### src/rtl/uart_receiver_if.sv
// ----------------------------------------------------------------------------
// uart_receiver_if
//   Bundles the serial line and the downstream valid/ready word interface of
//   the UART receiver.
//
//   Signals:
//     rx          serial line into the receiver (idles high)
//     data_out    last received word, stable while data_valid=1
//     data_valid  an unconsumed word is on data_out
//     data_ready  consumer accepts the word this cycle
//     frame_err   one-cycle pulse: stop bit sampled low
//     overrun     one-cycle pulse: good frame dropped, previous word unconsumed
//     rx_busy     receiver state machine is not idle
//
//   Modports:
//     master  the receiver side (drives the word interface)
//     slave   the line driver / consumer side
// ----------------------------------------------------------------------------
interface uart_receiver_if #(
    parameter int DATA_WIDTH = 8
);
    logic                  rx;
    logic [DATA_WIDTH-1:0] data_out;
    logic                  data_valid;
    logic                  data_ready;
    logic                  frame_err;
    logic                  overrun;
    logic                  rx_busy;

    modport master (
        input  rx,
        input  data_ready,
        output data_out,
        output data_valid,
        output frame_err,
        output overrun,
        output rx_busy
    );

    modport slave (
        output rx,
        output data_ready,
        input  data_out,
        input  data_valid,
        input  frame_err,
        input  overrun,
        input  rx_busy
    );
endinterface

### src/rtl/uart_receiver.sv
// ----------------------------------------------------------------------------
// uart_receiver
//   Oversampling UART receiver. The line is synchronised with two flops, the
//   start bit is validated at mid-bit, then data bits (LSB first) and the stop
//   bit are sampled at mid-bit. Received words are offered on a valid/ready
//   interface with framing-error and overrun pulses.
//
//   Parameters:
//     CLOCKS_PER_PULSE  clocks per bit period (even, >= 4)
//     DATA_WIDTH        data bits per frame (>= 2)
//
//   Ports:
//     clk   system clock, rising edge
//     rst   synchronous active-high reset
//     bus   uart_receiver_if.master (rx, data_ready in; data_out, data_valid,
//           frame_err, overrun, rx_busy out)
// ----------------------------------------------------------------------------
module uart_receiver #(
    parameter int CLOCKS_PER_PULSE = 16,
    parameter int DATA_WIDTH       = 8
) (
    input  logic              clk,
    input  logic              rst,
    uart_receiver_if.master   bus
);
    localparam int CNT_W = $clog2(CLOCKS_PER_PULSE);
    localparam int BIT_W = $clog2(DATA_WIDTH) + 1;

    localparam logic [CNT_W-1:0] CNT_HALF = CNT_W'(CLOCKS_PER_PULSE / 2 - 1);
    localparam logic [CNT_W-1:0] CNT_LAST = CNT_W'(CLOCKS_PER_PULSE - 1);
    localparam logic [BIT_W-1:0] BIT_LAST = BIT_W'(DATA_WIDTH - 1);

    typedef enum logic [2:0] {
        S_IDLE    = 3'd0,
        S_START   = 3'd1,
        S_DATA    = 3'd2,
        S_STOP    = 3'd3,
        S_RECOVER = 3'd4
    } state_t;

    state_t                r_state;
    logic                  r_rx_meta;
    logic                  r_rx_s;
    logic [CNT_W-1:0]      r_clk_cnt;
    logic [BIT_W-1:0]      r_bit_cnt;
    logic [DATA_WIDTH-1:0] r_shift;
    logic [DATA_WIDTH-1:0] r_data_out;
    logic                  r_data_valid;
    logic                  r_frame_err;
    logic                  r_overrun;
    logic                  r_rx_busy;

    logic                  w_xfer;

    assign w_xfer = r_data_valid & bus.data_ready;

    // NOTE: every register here is updated with <= so all of them see the
    // pre-edge values of each other, exactly like real flops.
    always_ff @(posedge clk) begin
        if (rst) begin
            r_state      <= S_IDLE;
            // NOTE: synchroniser flops reset to the idle line level so the
            // FSM cannot see a false start edge as reset releases.
            r_rx_meta    <= 1'b1;
            r_rx_s       <= 1'b1;
            r_clk_cnt    <= '0;
            r_bit_cnt    <= '0;
            r_shift      <= '0;
            r_data_out   <= '0;
            r_data_valid <= 1'b0;
            r_frame_err  <= 1'b0;
            r_overrun    <= 1'b0;
            r_rx_busy    <= 1'b0;
        end else begin
            r_rx_meta   <= bus.rx;
            r_rx_s      <= r_rx_meta;
            r_frame_err <= 1'b0;
            r_overrun   <= 1'b0;

            // A load in STOP below overrides this clear.
            if (w_xfer) begin
                r_data_valid <= 1'b0;
            end

            case (r_state)
                S_IDLE: begin
                    if (!r_rx_s) begin
                        r_state   <= S_START;
                        r_clk_cnt <= '0;
                        r_rx_busy <= 1'b1;
                    end
                end

                S_START: begin
                    if (r_clk_cnt == CNT_HALF) begin
                        if (!r_rx_s) begin
                            r_state   <= S_DATA;
                            r_clk_cnt <= '0;
                            r_bit_cnt <= '0;
                        end else begin
                            // Start bit did not hold to mid-bit: glitch.
                            r_state   <= S_IDLE;
                            r_rx_busy <= 1'b0;
                        end
                    end else begin
                        r_clk_cnt <= r_clk_cnt + 1'b1;
                    end
                end

                S_DATA: begin
                    if (r_clk_cnt == CNT_LAST) begin
                        r_clk_cnt <= '0;
                        // LSB arrives first, so shifting right leaves the
                        // word LSB-aligned after the last data bit.
                        r_shift   <= {r_rx_s, r_shift[DATA_WIDTH-1:1]};
                        r_bit_cnt <= r_bit_cnt + 1'b1;
                        if (r_bit_cnt == BIT_LAST) begin
                            r_state <= S_STOP;
                        end
                    end else begin
                        r_clk_cnt <= r_clk_cnt + 1'b1;
                    end
                end

                S_STOP: begin
                    if (r_clk_cnt == CNT_LAST) begin
                        r_clk_cnt <= '0;
                        if (r_rx_s) begin
                            if (!r_data_valid || w_xfer) begin
                                r_data_out   <= r_shift;
                                r_data_valid <= 1'b1;
                            end else begin
                                r_overrun <= 1'b1;
                            end
                            // Leaving at mid-stop lets a back-to-back start
                            // edge be caught on time.
                            r_state   <= S_IDLE;
                            r_rx_busy <= 1'b0;
                        end else begin
                            r_frame_err <= 1'b1;
                            r_state     <= S_RECOVER;
                        end
                    end else begin
                        r_clk_cnt <= r_clk_cnt + 1'b1;
                    end
                end

                S_RECOVER: begin
                    // Wait out a break so it yields only one frame_err.
                    if (r_rx_s) begin
                        r_state   <= S_IDLE;
                        r_rx_busy <= 1'b0;
                    end
                end

                default: begin
                    r_state   <= S_IDLE;
                    r_clk_cnt <= '0;
                    r_bit_cnt <= '0;
                    r_rx_busy <= 1'b0;
                end
            endcase
        end
    end

    assign bus.data_out   = r_data_out;
    assign bus.data_valid = r_data_valid;
    assign bus.frame_err  = r_frame_err;
    assign bus.overrun    = r_overrun;
    assign bus.rx_busy    = r_rx_busy;

endmodule

### src/flat_wrapper.sv
// flat-port wrapper written by rule: the top's interface ports become plain ports
module uart_receiver_flat 
#(
    parameter int CLOCKS_PER_PULSE = 16,
    parameter int DATA_WIDTH       = 8
)
  (clk, rst, bus_rx, bus_data_ready, bus_data_out, bus_data_valid, bus_frame_err, bus_overrun, bus_rx_busy);
  uart_receiver_if #(.DATA_WIDTH(DATA_WIDTH)) bus_i ();
  input  logic clk;
  input  logic rst;
  input wire logic [$bits(bus_i.rx)-1:0] bus_rx;
  input wire logic [$bits(bus_i.data_ready)-1:0] bus_data_ready;
  output wire logic [$bits(bus_i.data_out)-1:0] bus_data_out;
  output wire logic [$bits(bus_i.data_valid)-1:0] bus_data_valid;
  output wire logic [$bits(bus_i.frame_err)-1:0] bus_frame_err;
  output wire logic [$bits(bus_i.overrun)-1:0] bus_overrun;
  output wire logic [$bits(bus_i.rx_busy)-1:0] bus_rx_busy;
  assign bus_i.rx = bus_rx;
  assign bus_i.data_ready = bus_data_ready;
  assign bus_data_out = bus_i.data_out;
  assign bus_data_valid = bus_i.data_valid;
  assign bus_frame_err = bus_i.frame_err;
  assign bus_overrun = bus_i.overrun;
  assign bus_rx_busy = bus_i.rx_busy;
  uart_receiver #(.CLOCKS_PER_PULSE(CLOCKS_PER_PULSE), .DATA_WIDTH(DATA_WIDTH)) u_core (.clk(clk), .rst(rst), .bus(bus_i));
endmodule
### config.mk
export PLATFORM = ihp-sg13g2
export DESIGN_NAME = uart_receiver_flat
export DESIGN_NICKNAME = d
export VERILOG_FILES = /design/src/rtl/uart_receiver_if.sv /design/src/rtl/uart_receiver.sv /design/src/flat_wrapper.sv
export SDC_FILE = /design/constraint.sdc
export NUM_CORES = 1
export LEC_CHECK = 0
export BUFFER_PORTS_ARGS = -buffer_cell sg13g2_buf_2
export CORE_MARGIN = 35
export CORE_UTILIZATION = 58
export DETAILED_ROUTE_END_ITERATION = 10
export PLACE_DENSITY = 0.83
export RECOVER_POWER = 100
export SKIP_CTS_REPAIR_TIMING = 1
export SLEW_MARGIN = 0
export SYNTH_ARGS = -nofsm -noshare
export SYNTH_HDL_FRONTEND = slang
export SYNTH_SLANG_ARGS = --single-unit
### constraint.sdc
create_clock -name clk -period 1.25 [get_ports clk]
set_input_delay 0 -clock clk [delete_from_list [all_inputs] [get_ports clk]]
set_output_delay 0 -clock clk [all_outputs]
set_load 0.005 [all_outputs]
### ihp-sg13g2_excerpts/config.mk
# Excerpt of ihp-sg13g2/config.mk
# The design's config.mk overrides what is set with ?=.
export DONT_USE_CELLS += \
sg13g2_lgcp_1 \
sg13g2_sighold \
sg13g2_slgcp_1 \
sg13g2_dfrbp_2
export IO_PLACER_V ?= Metal2
export IO_PLACER_H ?= Metal3
export CORE_MARGIN ?= 17.5
export PLACE_DENSITY ?= 0.65
export MIN_ROUTING_LAYER    ?= Metal2
export MAX_ROUTING_LAYER    ?= Metal5
### ihp-sg13g2_excerpts/tech.lef
# Excerpt of ihp-sg13g2/lef/sg13g2_tech.lef
LAYER Metal1
  TYPE ROUTING ;
  DIRECTION HORIZONTAL ;
  PITCH 0.42 ;
  WIDTH 0.16 ;
END Metal1
LAYER Metal2
  TYPE ROUTING ;
  DIRECTION VERTICAL ;
  PITCH 0.48 ;
  WIDTH 0.20 ;
END Metal2
LAYER Metal3
  TYPE ROUTING ;
  DIRECTION HORIZONTAL ;
  PITCH 0.42 ;
  WIDTH 0.20 ;
END Metal3
LAYER Metal4
  TYPE ROUTING ;
  DIRECTION VERTICAL ;
  PITCH 0.48 ;
  WIDTH 0.20 ;
END Metal4
LAYER Metal5
  TYPE ROUTING ;
  DIRECTION HORIZONTAL ;
  PITCH 0.42 ;
  WIDTH 0.20 ;
END Metal5
# Excerpt of ihp-sg13g2/lef/sg13g2_stdcell.lef
SITE CoreSite
  CLASS CORE ;
  SIZE 0.48 BY 3.78 ;
END CoreSite
### ihp-sg13g2_excerpts/setRC.tcl
# Excerpt of ihp-sg13g2/setRC.tcl
# Resistance in kohm and capacitance in pF, per um of wire. Final timing uses extracted values instead.
set_layer_rc -layer Metal2 -resistance 2.53519E-03 -capacitance 1.69121E-04
set_layer_rc -layer Metal3 -resistance 1.54329E-03 -capacitance 1.82832E-04
set_layer_rc -layer Metal4 -resistance 6.31424E-04 -capacitance 1.66454E-04
set_layer_rc -layer Metal5 -resistance 6.84051E-04 -capacitance 8.57431E-05
set_wire_rc -signal -resistance 2.07259E-03 -capacitance 1.73072E-04
set_wire_rc -clock -resistance 2.48603E-03 -capacitance 1.44812E-04
### ihp-sg13g2_excerpts/cells.lib
/* Excerpt of the cell library that the flow read, with its values unchanged. Cells: for some kinds
   of gate, the type with the most instances after synthesis of run 1. Some cells of the worst setup
   path after synthesis of run 1 are included. Delay tables are given for some arcs of that path.
   Where several tables fit an arc's edges, the slowest sets its delay; tables that set no delay on
   this path are left out. Other cells, attributes and tables are omitted. */
/* ihp-sg13g2/lib/sg13g2_stdcell_typ_1p20V_25C.lib */
library (sg13g2_stdcell_typ_1p20V_25C) {
  delay_model : table_lookup;
  capacitive_load_unit (1,pf);
  leakage_power_unit : "1pW";
  time_unit : "1ns";
  voltage_unit : "1V";
  nom_temperature : 25;
  nom_voltage : 1.2;
  operating_conditions (sg13g2_stdcell_typ_1p20V_25C) {
    process : 1;
    temperature : 25;
    voltage : 1.2;
  }
  lu_table_template (TIMING_DELAY_7x7ds1) {
    variable_1 : input_net_transition;
    variable_2 : total_output_net_capacitance;
  }
  cell (sg13g2_a21oi_1) {
    area : 9.072;
    cell_leakage_power : 114.477;
    pin (Y) {
      direction : "output";
      function : "!((A1*A2)+B1)";
    }
    pin (A1) {
      direction : "input";
      capacitance : 0.00301392;
    }
    pin (A2) {
      direction : "input";
      capacitance : 0.00304949;
    }
    pin (B1) {
      direction : "input";
      capacitance : 0.00287829;
    }
  }
  cell (sg13g2_a221oi_1) {
    area : 14.5152;
    pin (Y) {
      direction : "output";
      function : "!((A1*A2)+(B1*B2)+C1)";
      timing () {
        related_pin : "B1";
        timing_sense : negative_unate;
        timing_type : combinational;
        when : "(A1 * !A2 * B2 * !C1)";
        cell_rise (TIMING_DELAY_7x7ds1) {
          index_1 ("0.0186, 0.0966, 0.174, 0.3294, 0.6408, 1.263, 2.5074");
          index_2 ("0.001, 0.0234, 0.039, 0.0648, 0.108, 0.18, 0.3");
          values ( \
            "0.0954356, 0.296232, 0.433787, 0.660945, 1.04095, 1.67418, 2.72955", \
            "0.122105, 0.32595, 0.464102, 0.691878, 1.0722, 1.70558, 2.76193", \
            "0.141586, 0.351917, 0.490416, 0.718543, 1.0994, 1.73289, 2.78956", \
            "0.169938, 0.40228, 0.54362, 0.772564, 1.15366, 1.78748, 2.84372", \
            "0.207464, 0.48954, 0.64349, 0.881386, 1.26593, 1.90095, 2.95675", \
            "0.254606, 0.618826, 0.801697, 1.06937, 1.4767, 2.12261, 3.17955", \
            "0.323366, 0.80188, 1.03714, 1.36095, 1.83484, 2.5348, 3.6255" \
          );
        }
      }
    }
    pin (A1) {
      direction : "input";
      capacitance : 0.00296655;
    }
    pin (A2) {
      direction : "input";
      capacitance : 0.00300247;
    }
    pin (B1) {
      direction : "input";
      capacitance : 0.00292453;
    }
    pin (B2) {
      direction : "input";
      capacitance : 0.00302059;
    }
    pin (C1) {
      direction : "input";
      capacitance : 0.0028559;
    }
  }
  cell (sg13g2_dfrbpq_1) {
    area : 48.9888;
    cell_leakage_power : 510.516;
    pin (Q) {
      direction : "output";
      function : "IQ";
      timing () {
        related_pin : "CLK";
        timing_sense : non_unate;
        timing_type : rising_edge;
        cell_rise (TIMING_DELAY_7x7ds1) {
          index_1 ("0.0186, 0.0966, 0.174, 0.3294, 0.6408, 1.263, 2.5074");
          index_2 ("0.001, 0.0234, 0.039, 0.0648, 0.108, 0.18, 0.3");
          values ( \
            "0.156312, 0.221556, 0.264872, 0.336742, 0.456284, 0.655461, 0.98727", \
            "0.193883, 0.259702, 0.303134, 0.374646, 0.494267, 0.693571, 1.02603", \
            "0.219552, 0.28525, 0.328671, 0.400172, 0.519756, 0.718981, 1.05283", \
            "0.258003, 0.323679, 0.367198, 0.438686, 0.558207, 0.75734, 1.0894", \
            "0.313349, 0.378983, 0.422406, 0.494019, 0.613563, 0.812697, 1.14462", \
            "0.389671, 0.455303, 0.498808, 0.570266, 0.689911, 0.889149, 1.22102", \
            "0.492522, 0.55849, 0.601935, 0.673454, 0.793027, 0.992345, 1.32417" \
          );
        }
      }
    }
    pin (CLK) {
      direction : "input";
      capacitance : 0.00276968;
    }
    pin (D) {
      direction : "input";
      capacitance : 0.00141962;
    }
    pin (RESET_B) {
      direction : "input";
      capacitance : 0.00508666;
    }
    ff (IQ,IQN) {
      clear : "RESET_B'";
      clocked_on : "CLK";
      next_state : "D";
    }
  }
  cell (sg13g2_nand2_1) {
    area : 7.2576;
    cell_leakage_power : 81.2456;
    pin (Y) {
      direction : "output";
      function : "!(A*B)";
    }
    pin (A) {
      direction : "input";
      capacitance : 0.00288593;
    }
    pin (B) {
      direction : "input";
      capacitance : 0.00297812;
    }
  }
  cell (sg13g2_nand3_1) {
    area : 9.072;
    pin (Y) {
      direction : "output";
      function : "!(A*B*C)";
      timing () {
        related_pin : "C";
        timing_sense : negative_unate;
        timing_type : combinational;
        cell_fall (TIMING_DELAY_7x7ds1) {
          index_1 ("0.0186, 0.0966, 0.174, 0.3294, 0.6408, 1.263, 2.5074");
          index_2 ("0.001, 0.0234, 0.039, 0.0648, 0.108, 0.18, 0.3");
          values ( \
            "0.0571511, 0.192513, 0.285443, 0.439264, 0.696317, 1.12471, 1.839", \
            "0.0828929, 0.223763, 0.317191, 0.471129, 0.728545, 1.15743, 1.87152", \
            "0.099889, 0.250183, 0.344842, 0.499122, 0.756678, 1.18554, 1.8998", \
            "0.123249, 0.295429, 0.395541, 0.55316, 0.811579, 1.24064, 1.95658", \
            "0.153729, 0.37037, 0.482429, 0.65214, 0.919915, 1.35218, 2.06685", \
            "0.191117, 0.4857, 0.621321, 0.817591, 1.11162, 1.56554, 2.29138", \
            "0.248953, 0.650458, 0.832689, 1.07665, 1.42319, 1.93123, 2.70611" \
          );
        }
      }
    }
    pin (A) {
      direction : "input";
      capacitance : 0.00287977;
    }
    pin (B) {
      direction : "input";
      capacitance : 0.00300949;
    }
    pin (C) {
      direction : "input";
      capacitance : 0.00297917;
    }
  }
}
The excerpt's cells in the synthesized netlist of run 1
instances and area
  cell              count  area of all instances (um^2)
  nand2_1           41     297.6
  dfrbpq_1          33     1616.6
  a21oi_1           25     226.8
  nand3_1           7      63.5
  a221oi_1          4      58.1
  other types (22)  76     725.7
  all cells         186    2988.2

Slew, load and delay along the worst setup path after synthesis of run 1
Ideal clock, no wire load.

launch
  path kind = flip-flop to flip-flop
  launch clock arrival = 0.0000 ns

arcs
  cell      arc     edges       slew at the input (ns)  output load (pF)  arc delay (ns)  arrival at the output (ns)
  dfrbpq_1  CLK->Q  rise->rise  0.0000                  0.0236            0.2130          0.2130
  nand3_1   C->Y    rise->fall  0.1039                  0.0206            0.2087          0.4217
  nor4_2    C->Y    fall->rise  0.1927                  0.0122            0.2044          0.6261
  nand4_1   D->Y    rise->fall  0.1776                  0.0029            0.1433          0.7693
  a221oi_1  B1->Y   fall->rise  0.0798                  0.0014            0.1201          0.8894

end of the path
  data arrival time = 0.8894 ns
  data required time = 1.1120 ns
  path slack = 0.2226 ns

==> results of run 1 <==
==> per-stage QoR <==
step	cell area [sq um]	hold WS [ps]	utilization	total power, mW
after detailed placement	3380	168	0.695	1.51
after global placement	3380	166	0.695	1.50
final	3600	27.7	0.739	2.04
after floorplan	3220	105	-	1.49
after global routing	3600	31.5	0.739	2.10
after CTS	3550	-60.0	0.729	2.04
==> per-layer routing <==
layer	global-route usage	wire (microns)	up-vias	part of all wire
Metal2	0.0952	2970	682	0.54
Metal5	0	14	-	0.0025
Metal1	-	-	774	-
Metal4	0	159	2	0.029
Metal3	0.0612	2390	40	0.43
==> sequential cells by signal, indices dropped and copies added (netlist names) <==
name / flops
u_core.bus.data_out: 8
u_core.r_shift: 8
u_core.r_bit_cnt: 4
u_core.r_clk_cnt: 4
u_core.r_state: 3
u_core.bus.data_valid: 1
u_core.bus.frame_err: 1
u_core.bus.overrun: 1
u_core.bus.rx_busy: 1
u_core.r_rx_meta: 1
u_core.r_rx_s: 1
==> cells by family (layout without fill, tap and decap cells) <==
logic type                Yosys count  in the layout  synth area share
buffers and inverters              18             58            0.0419
xor gates and xnor gates            1              1           0.00486
muxes                               1              1           0.00607
DFF                                33             33             0.541
other                               1             33           0.00243
AOI/OAI and AO/OA                  38             38             0.125
and+or+nand+nor                    94             94             0.279
==> where the power goes <==
group          internal [mW]  total (mW)  switching [mW]
combinational         0.0223      0.0632          0.0410
clock                  0.280       0.543           0.262
sequential              1.43        1.43         0.00467
total                   1.73        2.04           0.308
==> worst register-to-register path, stage by stage, from the launching register on <==
cell and delay, ps:
dfrbpq_1 260, nand3_1 120, buf_4 110, buf_1 80, nor4_2 110, buf_1 190, nand2_1 80, a21oi_1 90
==> area by class of cell <==
class | count | area (sq um) | area share
sequential | 33 | 1620 | 0.450
multi-input combinational | 134 | 1240 | 0.345
timing repair buffer | 36 | 299 | 0.0832
tie | 33 | 240 | 0.0666
clock buffer | 9 | 131 | 0.0363
clock inverter | 7 | 38.1 | 0.0106
inverter | 6 | 32.7 | 0.00908
==> worst paths after layout <==
check | startpoint | end | slack [ps]
setup / recovery | u_core.r_clk_cnt[2]$_SDFFE_PP0N_ | u_core.r_shift[1]$_SDFFE_PP0P_ | 90
hold / removal | bus_data_ready | u_core.bus.overrun$_SDFF_PP0_ | 30
setup reg to reg | u_core.r_clk_cnt[2]$_SDFFE_PP0N_ | u_core.r_shift[1]$_SDFFE_PP0P_ | 90
hold reg to reg | u_core.r_rx_meta$_SDFF_PP1_ | u_core.r_rx_s$_SDFF_PP1_ | 290
==> cells in the final DEF, fill, tap and decap left out <==
cell / n
dfrbpq_1: 33
nor2b_1: 2
a22oi_1: 2
and2_1: 3
a21oi_1: 25
nand3b_1: 3
nand2_1: 41
a21o_1: 1
nor3_1: 7
buf_2: 2
o21ai_1: 6
inv_1: 13
nor4_2: 2
dlygate4sd3_1: 3
xnor2_1: 1
a221oi_1: 4
nor4_1: 4
nor2_1: 8
buf_4: 10
mux2_1: 1
tiehi: 33
nand4_1: 4
nand3_1: 7
or2_1: 3
or3_1: 1
buf_1: 30
nand2b_1: 6
and4_1: 2
and3_1: 1
==> impl_metrics.yaml, run 1 <==
critical_path:
  critPathLaunchType: "register"
  path_class: "reg2reg"
  critical-path-top-delay-family: "buffers and inverters"
  worst-endpoint-arrival_ps: 1250
  crit_path_max_fanout: 8
  cp_num_buf_inv: 3
  crit_top_cell: "buf_1"
  max_stage_delay_ps: 260
  critPathSlowestCell: "dfrbpq_1"
  endpoint_kind: "register"
  crit_chain: "nand3_1 -> buf_4 -> buf_1 -> nor4_2 -> buf_1 -> nand2_1 -> a21oi_1"
  cp_num_cells: 7
  rr_worst_depth: 7
  worstPathRequired_ps: 1340
floorplan:
  die_w_microns: 142
  initial_core_util: 0.614
  nWellTaps: 0
  die_h_microns: 142
  io_pins: 16
  core_sq_mm: 0.00487
  placementRows: 18
  die_area_sq_mm: 0.0201
sta:
  drv_fanout: 0
  layout_min_cycle_time_ps: 1160
  clock.fmax_mhz: 861
  finClkSkew_ps: 5.29
  min_period_over_period: 0.930
  rsz0062_at_grt: "false"
  setup-tns-final_ps: 0
  worst_pin_slew_ps: 255
  slew_headroom: 0.898
  hold_viol_final: 0
  setup_ws_ps: 88.1
  slew_viol_final: 0
  finalSetupViolCount: 0
final_layout:
  drive_above_1_share: 0.0543
  diodes: 0
  nNetsFinal: 257
  final_cells: 258
  nFillCells: 228
  syn2layout_area_growth_pct: 20.3
placed_design:
  port_buffers: 15
  place_ws_ps: 100
  place.gp.congestion: 0.500
  dp_cells: 237
  dp_hpwl_mm: 4.38
pwr:
  p_per_area_mw_per_mm2: 567
  peakVddDrop_mv: 4.70
  power.leakage_nw: 93.3
synth:
  yosys-top-cells-count: "41 x nand2_1, 33 x dfrbpq_1, 25 x a21oi_1"
  ys.flop_type: "dfrbpq_1"
  ys_seq_elements: 33
  yosys.area.top_type: "dfrbpq_1"
  syn_area_sq_mm: 0.00299
  yosys_warnings: 1
  synth.distinct_cells: 27
  synth_top_area_frac: 0.541
  synth_area_leaders: "dfrbpq_1 54%, nand2_1 10%, a21oi_1 7.6%"
  synth_area_per_cell_sq_um: 16.1
  ys_seq_area_frac: 0.541
  syn_inst: 186
  yosysMostFrequentCell: "nand2_1"
global_routing:
  overflow: 0
  grt_max_degree: 9
  grt_use_total: 0.0382
  grt_pass1_vias: 1443
  antenna_found_initial: 0
  grt_pass1_wl_mm: 8.74
hold_path:
  holdPathStages: 3
  min_path_type: "in2reg"
detailed_routing:
  avgRoutedWirePerCell_microns: 21.4
  num_vias: 1498
  dr.first_iter.drc_count: 130
  drtPass1Iterations: 4
  routed_wl_mm: 5.53
  viasPerCell: 5.81
  drc: 0
  ant_nets: 0
clocking:
  clkSlewWorstSetupHoldPaths_ps: 40
  cts_tree: "done"
  clkSinkCount: 33
  cts_max_level: 3
  root_buffer: "buf_4"
  insertion_delay_ps: 220
  cts_buffers: 9
  clockBufferDepth: 2
flow_run:
  cap_violations: 0
status:
  outcome: "completed"
(Power assumes the default switching activity.)
==> run 2, diff against run 1 <==
Settings changed: CTS_BUF_LIST set to sg13g2_buf_16.
==> run 2 against run 1 <==
Global-route usage is 0.36 points higher. Count of clock-buffer cells in the layout did not move. Setup slack improved by 1.3 ps. First-iteration DRC count rose by 35%. Register-to-register slack hardly changed. Clock power grew to 2.7 times the previous value. Sequential share of layout area fell by 2.5 points. Clock skew fell by 0.89 ps. Cell count decreased by 1.6%. Critical path type unchanged. Critical endpoint is now u_core.bus.data_out[6]$_SDFFE_PP0P_.
==> impl_metrics.yaml, run 2 (synthesis results as in run 1) <==
status:
  outcome: "completed"
clocking:
  clockBufferDepth: 2
  clkSlewWorstSetupHoldPaths_ps: 20
  cts_max_level: 3
  root_buffer: "buf_16"
  cts_buffers: 9
  cts_tree: "done"
  clkSinkCount: 33
  insertion_delay_ps: 160
final_layout:
  final_util: 0.783
  multi_input_area_sq_mm: 0.00123
  nNetsFinal: 253
  final_cell_mix: "41 x nand2_1, 33 x dfrbpq_1, 33 x tiehi"
  final_cells: 254
  layout_commonest_cell: "nand2_1"
  nFillCells: 204
  drive_above_1_share: 0.0551
  regArea_sq_mm: 0.00162
  diodes: 0
  fin_area_sq_mm: 0.00381
  syn2layout_area_growth_pct: 27.4
sta:
  finalSetupViolCount: 0
  rsz0062_at_grt: "false"
  min_period_over_period: 0.929
  worst_pin_slew_ps: 267
  drv_fanout: 0
  layout_min_cycle_time_ps: 1160
  hold-worst-slack_ps: 8.59
  setup-tns-final_ps: 0
  hold_viol_final: 0
  clock.fmax_mhz: 862
  slew_viol_final: 0
  setup_ws_ps: 89.4
  slew_headroom: 0.893
  finClkSkew_ps: 4.40
detailed_routing:
  ant_nets: 0
  avgRoutedWirePerCell_microns: 24.2
  dr.first_iter.drc_count: 175
  drc: 0
  drtPass1Iterations: 4
  viasPerCell: 6.13
  routed_wl_mm: 6.15
  num_vias: 1558
floorplan:
  initial_core_util: 0.614
  io_pins: 16
  die_area_sq_mm: 0.0201
  core_sq_mm: 0.00487
  nWellTaps: 0
  placementRows: 18
  die_w_microns: 142
  die_h_microns: 142
critical_path:
  crit_chain: "and4_1 -> and4_2 -> nand2_1 -> a21oi_1"
  worstPathRequired_ps: 1270
  max_stage_delay_ps: 280
  cp_num_buf_inv: 0
  critPathLaunchType: "register"
  crit_path_max_fanout: 8
  endpoint_kind: "register"
  path_class: "reg2reg"
  worst-endpoint-arrival_ps: 1180
  critPathSlowestCell: "and4_1"
  critical-path-top-delay-family: "simple AND/OR/NAND/NOR gates"
hold_path:
  min_path_type: "in2reg"
global_routing:
  busiest_layer: "Metal2"
  grt_pass1_wl_mm: 9.58
  grt_pass1_vias: 1477
  grtUsagemetal3: 0.0600
  overflow: 0
  grt_max_degree: 9
  gr-usage-metal4: 0
  grt_use_total: 0.0418
  grtUsagemetal2: 0.113
  antenna_found_initial: 0
pwr:
  p_per_area_mw_per_mm2: 772
  peakVddDrop_mv: 4.13
  total_power_mw: 2.94
  power.leakage_nw: 89.1
flow_run:
  cap_violations: 0
placed_design:
  port_buffers: 15
  place_ws_ps: 100
  dp_cells: 237
  place_area_sq_mm: 0.00338
  dp_hpwl_mm: 4.38
  place.gp.congestion: 0.500
## run 2: changes by cell type in the layout (fill, tap and decap cells not counted)
cell,before,now
buf_1,30,29
and4_1,2,1
nor4_1,4,5
buf_4,10,1
nor4_2,2,1
and4_2,0,1
dlygate4sd3_1,3,0
buf_16,0,9
## run 2: final timing paths
check                              startpoint                                  end  slack [ps]  depth (start not counted)
max          u_core.r_clk_cnt[0]$_SDFFE_PP0N_  u_core.bus.data_out[6]$_SDFFE_PP0P_          90                          4
min                                    bus_rx          u_core.r_rx_meta$_SDFF_PP1_           9                          2
max reg2reg  u_core.r_clk_cnt[0]$_SDFFE_PP0N_  u_core.bus.data_out[6]$_SDFFE_PP0P_          90                          4
min reg2reg       u_core.r_rx_meta$_SDFF_PP1_             u_core.r_rx_s$_SDFF_PP1_         290                          1
## run 2: layout make-up
class                   count  area share
inverters                   6     0.00858
flip-flops and latches     33       0.424
multi-input cells         134       0.323
tie cells                  33      0.0629
clock buffers               9       0.107
clock inverters             7      0.0100
repair buffers             32      0.0638
## run 2: power breakdown
part	total [mW]	internal [mW]	switching, mW
logic	0.0584	0.0172	0.0411
clock network	1.44	1.06	0.380
registers	1.44	1.44	0.00522
total	2.94	2.51	0.426
## run 2: metal layers
layer	part of all wire	routed length [microns]
Metal3	0.41	2530
Metal4	0.059	365
Metal2	0.53	3250
Metal5	0	0
## run 2: worst register-to-register path, delay by kind of cell, from the launching register on
| kind | cells | stage delay [ps] |
|---|---|---|
| AND/OR/NAND/NOR | 3 | 660 |
| flip-flops | 1 | 250 |
| AO/OA/AOI/OAI | 1 | 110 |
